--- config.mk ---
export PLATFORM = ihp-sg13g2
export DESIGN_NAME = seq_monitor
export DESIGN_NICKNAME = d
export VERILOG_FILES = /design/src/rtl/seq_pkg.sv /design/src/rtl/seq_next_lut.sv /design/src/rtl/seq_monitor.sv
export SDC_FILE = /design/constraint.sdc
export NUM_CORES = 1
export LEC_CHECK = 0
export BUFFER_PORTS_ARGS = -buffer_cell sg13g2_buf_2
export CAP_MARGIN = 20
export CORE_UTILIZATION = 56
export CTS_CLUSTER_DIAMETER = 200
export CTS_CLUSTER_SIZE = 5
export DETAILED_ROUTE_END_ITERATION = 8
export HOLD_SLACK_MARGIN = 0.05
export PLACE_DENSITY = 0.78
export SETUP_SLACK_MARGIN = 0.3
export SYNTH_ARGS = -nofsm -noshare
export SYNTH_HDL_FRONTEND = slang
export SYNTH_HIERARCHICAL = 1
export SYNTH_SLANG_ARGS = --single-unit
--- constraint.sdc ---
create_clock -name clk -period 1.6 [get_ports clk]
set_input_delay 0.08 -clock clk [delete_from_list [all_inputs] [get_ports clk]]
set_output_delay 0.08 -clock clk [all_outputs]
set_load 0.05 [all_outputs]
--- src/rtl/seq_pkg.sv ---
// rtl/seq_pkg.sv - shared constants, state type and helper functions for the 0,1,3,7,9,11,13,14 sequence
package seq_pkg;

  localparam int SEQ_W   = 4;
  localparam int SEQ_LEN = 8;

  typedef logic [SEQ_W-1:0] code_t;

  // Entry i sits at bits [i*SEQ_W +: SEQ_W]; entry 0 is the first code of the cycle.
  localparam logic [SEQ_LEN*SEQ_W-1:0] SEQ_TBL =
    {4'd14, 4'd13, 4'd11, 4'd9, 4'd7, 4'd3, 4'd1, 4'd0};

  localparam code_t SEQ_FIRST = 4'd0;
  localparam code_t SEQ_LAST  = 4'd14;

  typedef enum logic [1:0] {IDLE, SEARCH, LOCKED} state_t;

  function automatic logic seq_member(input code_t x);
    logic m;
    m = 1'b0;
    for (int i = 0; i < SEQ_LEN; i++)
      if (SEQ_TBL[i*SEQ_W +: SEQ_W] == x) m = 1'b1;
    return m;
  endfunction

  // Non-member codes have no successor; they map to 0.
  function automatic code_t seq_next(input code_t x);
    code_t n;
    n = '0;
    for (int i = 0; i < SEQ_LEN; i++)
      if (SEQ_TBL[i*SEQ_W +: SEQ_W] == x) n = SEQ_TBL[((i + 1) % SEQ_LEN)*SEQ_W +: SEQ_W];
    return n;
  endfunction

endpackage

--- src/rtl/seq_next_lut.sv ---
// rtl/seq_next_lut.sv - combinational successor and membership lookup for one sequence code
import seq_pkg::*;

module seq_next_lut (
  input  logic [SEQ_W-1:0] code,
  output logic [SEQ_W-1:0] next_code,
  output logic             member
);

  always_comb begin
    next_code = seq_next(code);
    member    = seq_member(code);
  end

endmodule

--- src/rtl/seq_monitor.sv ---
// rtl/seq_monitor.sv - locks onto the counter sequence, flags illegal steps, keeps error/wrap stats
// Optional: define SEQ_MON_HOLD_OK_EN to accept q_in==prev as a legal hold while tracking.
import seq_pkg::*;

module seq_monitor #(
  parameter int LOCK_CNT = 3,
  parameter int ERR_W    = 8,
  parameter int WRAP_W   = 8
) (
  input  logic              clk,
  input  logic              rst_n,
  input  logic              en,
  input  logic [SEQ_W-1:0]  q_in,
  input  logic              clr,
  output logic              locked,
  output logic [SEQ_W-1:0]  exp_q,
  output logic              err_pulse,
  output logic [ERR_W-1:0]  err_cnt,
  output logic              wrap_pulse,
  output logic [WRAP_W-1:0] wrap_cnt
);

  state_t     state, state_d;
  code_t      prev;
  logic [2:0] run, run_d;
  code_t      q_next;
  logic       q_member;
  logic       match, hold, err_hit, wrap_hit;

  seq_next_lut u_lut (
    .code      (q_in),
    .next_code (q_next),
    .member    (q_member)
  );

  // Outside IDLE exp_q already holds next(prev), so it doubles as the match reference.
  assign match = (q_in == exp_q);

`ifdef SEQ_MON_HOLD_OK_EN
  assign hold = (q_in == prev);
`else
  assign hold = 1'b0;
`endif

  always_comb begin
    state_d  = state;
    run_d    = run;
    err_hit  = 1'b0;
    wrap_hit = 1'b0;
    if (en) begin
      unique case (state)
        IDLE: begin
          if (q_member) begin
            state_d = SEARCH;
            run_d   = '0;
          end
        end
        SEARCH: begin
          if (!hold) begin
            if (match) begin
              run_d = run + 3'd1;
              if (run_d == 3'(LOCK_CNT)) state_d = LOCKED;
            end else begin
              run_d   = '0;
              state_d = q_member ? SEARCH : IDLE;
            end
          end
        end
        LOCKED: begin
          if (!hold) begin
            if (match) begin
              wrap_hit = (prev == SEQ_LAST) && (q_in == SEQ_FIRST);
            end else begin
              err_hit = 1'b1;
              run_d   = '0;
              state_d = q_member ? SEARCH : IDLE;
            end
          end
        end
        default: state_d = IDLE;
      endcase
    end
  end

  always_ff @(posedge clk or negedge rst_n) begin
    if (!rst_n) begin
      state      <= IDLE;
      prev       <= '0;
      run        <= '0;
      locked     <= 1'b0;
      exp_q      <= '0;
      err_pulse  <= 1'b0;
      wrap_pulse <= 1'b0;
      err_cnt    <= '0;
      wrap_cnt   <= '0;
    end else begin
      err_pulse  <= err_hit;
      wrap_pulse <= wrap_hit;
      if (en) begin
        state  <= state_d;
        run    <= run_d;
        prev   <= q_in;
        locked <= (state_d == LOCKED);
        exp_q  <= (state_d == IDLE) ? '0 : q_next;
      end
      if (clr) begin
        err_cnt  <= '0;
        wrap_cnt <= '0;
      end else begin
        if (err_hit && (err_cnt != {ERR_W{1'b1}})) err_cnt <= err_cnt + 1'b1;
        if (wrap_hit) wrap_cnt <= wrap_cnt + 1'b1;
      end
    end
  end

endmodule
==> qor.yml, run 1 <==
clocking:
  cts-htree-levels: 3
  clock-root-buffer: "buf_4"
  cts_sinks: 32
  clk_pin_slew_ns: 0.04
  cts_tree: "done"
  cts_buffers: 9
  clock_latency_ns: 0.22
  cts_buffer_depth: 2
floorplanning:
  core_um2: 5380
  start_util_pct: 59.1
  die_w_um: 110
  io_pins: 31
  die_h_um: 110
  rows: 19
  fp.dieArea_um2: 12200
  taps: 0
global_routing:
  overflow: 0
  antenna_found_initial: 0
  grt_pass1_wl_um: 9540
  track_usage_pct: 7.13
  grt_max_degree: 9
  grt_pass1_vias: 1528
power_and_ir_drop:
  powerDensity_nw_per_um2: 474
  irDropWorstVdd_v: 0.00255
  p_leak_nw: 119
  power.total_mw: 1.77
worst_setup_path:
  r2r_slack_ns: 0.41
  critPathLaunch: "state[1]"
  timing.rr.end: "err_cnt[5]"
  required_ns: 1.70
  cp_max_fo: 7
  crit_path_end_kind: "flip-flop"
  critPathKind: "flip-flop to flip-flop"
  cp_data_arrival_time_ns: 1.29
  r2r-start: "state[1]"
  r2r_cells: 6
  worstSetupStartpointType: "flip-flop"
sta:
  relSlewSlack_pct: 90.4
  fin_crit_ns: 1.19
  hold_viol: 0
  worst_pin_slew_ns: 0.242
  fin_crit_sh_pct: 74.5
  skew_ns: 0.00737
  totalNegativeSetupSlack_ns: 0
  setup-violations-final: 0
  whs_ns: 0.0682
  rsz0062_at_grt: "true"
  fmax_ghz: 0.839
  maxSlewViolCount: 0
  drv_fanout: 0
drt:
  wl_um: 5940
  wl_per_cell_um: 23.7
  drtIter0Drc: 109
  drt_drc_violations_left: 0
  avgViaCountPerCell: 6.35
  num_vias: 1593
  antenna_left: 0
  dr.pass1.iters: 4
flow_run:
  cap_violations: 0
synth:
  syn-instance-count: 191
  synth.area.top_cells: "dfrbpq_1, nor2_1, o21ai_1"
  ys.flop_type: "dfrbpq_1"
  yosys_warnings: 4
  seq_area_frac_synth_pct: 49.3
  syn_nets: 199
  synth_area_um2: 3180
  yosysTopAreaCell: "dfrbpq_1"
  synth_top_area_share_pct: 49.3
  synth_seq_cells: 32
  ys_types: 29
  synth.avg_cell_area_um2: 16.6
place:
  numPortBuffers: 30
  placedCellCount: 230
  hpwl_um: 4480
  gp_congestion: 0.492
  placed_area_um2: 3490
layout:
  layout.cells.non_filler: 251
  final_cell_mix: "buf_2, dfrbpq_1, buf_1"
  n_antenna_cell: 0
  fillerInstances: 279
  multi_input_area_um2: 1480
  layout_commonest_cell: "buf_2"
  fin_area_um2: 3730
  seq_area_um2: 1570
  layout-drive-gt1-share_pct: 19.5
  fin_nets: 254
  synthToLayoutAreaGrowth_pct: 17.4
min_path:
  hold_end: "prev[1]"
  hold_start: "q_in[1]"
  min_path_cells: 2
  hp-class: "input port to flip-flop"
outcome:
  status: "finished clean"
[worst max path at each step]
stage               slack [ns]  cells past startpoint          end
global placement          0.27                      6  wrap_cnt[7]
finish                    0.41                      6   err_cnt[5]
CTS                       0.33                      5     exp_q[0]
detailed placement        0.21                      7     exp_q[0]
global route              0.29                      6   err_cnt[5]
floorplan                 0.32                      6  wrap_cnt[7]
[per-layer routing]
metal   GRT usage [%]  vias to the layer above  routed length, um
Metal4              0                        2                284
Metal1              -                      810                  -
Metal3           10.2                       67               2470
Metal5              0                        -                 24
Metal2           19.6                      714               3160
[worst max-delay path, stage by stage (launching register included)]
cell	delay [ns]
dfrbpq_1	0.25
nand3b_1	0.14
buf_1	0.12
or2_2	0.15
nor4_1	0.22
xnor2_1	0.14
nor2_1	0.05
[where the power goes]
group	switching [mW]	internal, mW
clock	0.201	0.255
sequential	0.0152	1.12
combinational	0.112	0.0667
total	0.328	1.44
[area by class of cell]
type                    instances  area share [%]
flip-flops and latches         32            42.2
multi-input cells             142            39.6
repair buffers                 52            12.1
clock buffers                  16            4.86
inverters                       9            1.31
[synth_stat cells, drive strengths merged (3+ instances only)]
cell type,number
a21o,5
a21oi,12
a22oi,4
and2,4
and4,4
buf,8
dfrbpq,32
inv,9
mux2,5
nand2,10
nand2b,3
nand3,7
nand3b,3
nand4,5
nor2,20
nor2b,7
nor3,11
nor4,4
o21ai,14
or2,3
or3,3
xnor2,8
xor2,6
[what timing repair did]
item	in CTS	in global routing
pin swaps	1	2
hold buffers	1	0
hold endpoints to repair	1	0
resized for setup	0	2
setup buffers	1	3
setup endpoints to repair	2	9
[registers in the layout, indices dropped and copies added, names as in the netlist]
register / count
err_cnt: 8
state: 2
locked: 1
wrap_cnt: 8
exp_q: 4
err_pulse: 1
prev: 4
wrap_pulse: 1
run: 3
[logic make-up (layout without fill, tap and decap cells)]
| family | Yosys count | count (layout) | synth area share [%] |
|---|---|---|---|
| muxes | 5 | 5 | 2.85 |
| buffers and inverters | 17 | 77 | 4.40 |
| xor gates and xnor gates | 14 | 14 | 6.39 |
| DFF | 32 | 32 | 49.3 |
| AOI/OAI and AO/OA | 36 | 36 | 11.2 |
| and+or+nand+nor | 87 | 87 | 25.8 |
[through the flow]
step | setup slack, ns | utilization (%)
3_3_place_gp | 0.267 | 64.9
3_5_place_dp | 0.206 | 64.9
2_1_floorplan | 0.320 | -
4_1_cts | 0.327 | 68.9
5_1_grt | 0.286 | 69.4
6_report | 0.409 | 69.4
No activity file was read; power rests on OpenSTA's default activity.
==> inputs of run 2 (changes only) <==
- CORE_UTILIZATION: 56 -> 51
- PLACE_DENSITY: 0.78 -> 0.74
- clock period: 1.6 -> 1 ns (I/O delays scaled with it)
==> qor.yml, run 2 (synthesis gave the netlist of run 1 again) <==
floorplanning:
  io_pins: 31
  taps: 0
  start_util_pct: 53.7
  fp.dieArea_um2: 13000
  die_h_um: 114
  core_um2: 5910
  rows: 20
  die_w_um: 114
sta:
  maxSlewViolCount: 0
  finalWorstSetupSlack_ns: -0.237
  hold_viol: 0
  fmax_ghz: 0.808
  whs_ns: 0.0721
  totalNegativeSetupSlack_ns: -3.47
  skew_ns: 0.00770
  fin_crit_ns: 1.24
  relSlewSlack_pct: 91.3
  fin_crit_sh_pct: 124
  worst_pin_slew_ns: 0.217
  setup-violations-final: 27
  drv_fanout: 0
  rsz0062_at_grt: "true"
global_routing:
  grt_pass1_wl_um: 11500
  antenna_found_initial: 0
  grt_pass1_vias: 1829
  use_metal2_pct: 22.5
  grt_util_metal3_pct: 11.0
  metal4_usage_pct: 0.672
  track_usage_pct: 8.19
  overflow: 0
  top_usage_layer: "Metal2"
  grt_max_degree: 9
flow_run:
  cap_violations: 0
worst_setup_path:
  r2r_cells: 6
  cp.buffers_inverters: 1
  critPathKind: "flip-flop to flip-flop"
  r2r-start: "prev[0]"
  timing.rr.end: "wrap_cnt[2]"
  cp_max_fo: 3
  worstSetupStartpointType: "flip-flop"
  cp_data_arrival_time_ns: 1.33
  crit_path_end_kind: "flip-flop"
  path_delay_family: "simple AND/OR/NAND/NOR gates"
  crit_path_top_delay_cell: "or4_1"
  path_cells: "or4_1 > nor4_2 > buf_2 > nand4_1 > xor2_1 > nor2_1"
  required_ns: 1.09
  slowest_delay_ns: 0.19
  r2r_slack_ns: -0.24
clocking:
  clock_latency_ns: 0.22
  clk_pin_slew_ns: 0.04
  cts_tree: "done"
  cts_sinks: 32
  cts_buffer_depth: 2
  cts_buffers: 9
  clock-root-buffer: "buf_4"
  cts-htree-levels: 3
drt:
  metal2_length_um: 4390
  drt_drc_violations_left: 0
  avgViaCountPerCell: 6.11
  metal4WireLength_um: 534
  route.metal3.wl_um: 2990
  num_vias: 1917
  wl_um: 7910
  dr.pass1.iters: 4
  drtIter0Drc: 152
  antenna_left: 0
  wl_per_cell_um: 25.2
layout:
  synthToLayoutAreaGrowth_pct: 49.3
  fin_util_pct: 80.2
  layout-drive-gt1-share_pct: 32.5
  layout.cells.non_filler: 314
  final_cell_mix: "buf_1, buf_2, dfrbpq_1"
  fillerInstances: 213
  seq_area_um2: 1590
  layout_commonest_cell: "buf_1"
  multi_input_area_um2: 1590
  n_antenna_cell: 0
  top_regs: "err_cnt: 8 flops, wrap_cnt: 8 flops"
  fin_area_um2: 4750
  fin_nets: 317
place:
  placedCellCount: 277
  hpwl_um: 5110
  numPortBuffers: 30
  placed_area_um2: 3880
  gp_congestion: 0.486
power_and_ir_drop:
  irDropWorstVdd_v: 0.0119
  p_leak_nw: 121
  powerDensity_nw_per_um2: 631
outcome:
  status: "complete, but fails checks"
  violations: "negative setup slack"
min_path:
  hp-class: "input port to asynchronous set/reset pin"
[run 2: changes by cell type in the layout (fill, tap and decap cells not counted), moves of 3 or more]
cell	before	now
nor2_1	20	15
a21oi_1	12	8
buf_8	0	19
nor4_2	1	4
nor2_2	0	5
buf_4	10	16
nor3_2	0	5
dfrbpq_2	4	11
buf_1	26	61
dfrbpq_1	28	21
nor3_1	11	6
nor4_1	3	0
a21oi_2	0	4
[run 2: worst max path at each step]
stage                       end  depth (start not counted)     start  slack, ns
floorplan           wrap_cnt[6]                          6  state[0]      -0.24
global placement       exp_q[2]                          7   q_in[3]      -0.14
detailed placement  wrap_cnt[2]                          8   q_in[3]      -0.17
CTS                 wrap_cnt[7]                          6  state[0]      -0.13
global route        wrap_cnt[2]                          6   prev[0]      -0.32
finish              wrap_cnt[2]                          6   prev[0]      -0.24
[run 2: power breakdown]
part,internal (mW),switching (mW),total [mW]
sequential,1.79,0.0203,1.81
combinational,0.205,0.225,0.430
clock,0.408,0.343,0.751
[run 2: stage by stage]
step | setup WS, ns | power, mW
3_3_place_gp | -0.143 | 2.15
3_5_place_dp | -0.172 | 2.16
4_1_cts | -0.125 | 2.93
6_report | -0.237 | 2.99
2_1_floorplan | -0.235 | 2.05
5_1_grt | -0.317 | 3.10
[run 2: cell type report]
cell class              instances  share of cell area [%]
clock buffers                  16                    3.82
repair buffers                115                    28.2
flip-flops and latches         32                    33.4
inverters                       9                    1.03
multi-input cells             142                    33.5
[run 2: repair_timing]
action	CTS	global route
endpoints found under the setup margin	36	41
gates resized for setup	47	35
endpoints found under the hold margin	5	5
setup buffers	14	6
pin swaps	23	15
[run 2: layer usage]
| metal | share of wire [%] | up-vias |
|---|---|---|
| Metal1 | - | 943 |
| Metal2 | 55 | 892 |
| Metal3 | 38 | 82 |
| Metal4 | 6.7 | 0 |
| Metal5 | 0 | - |
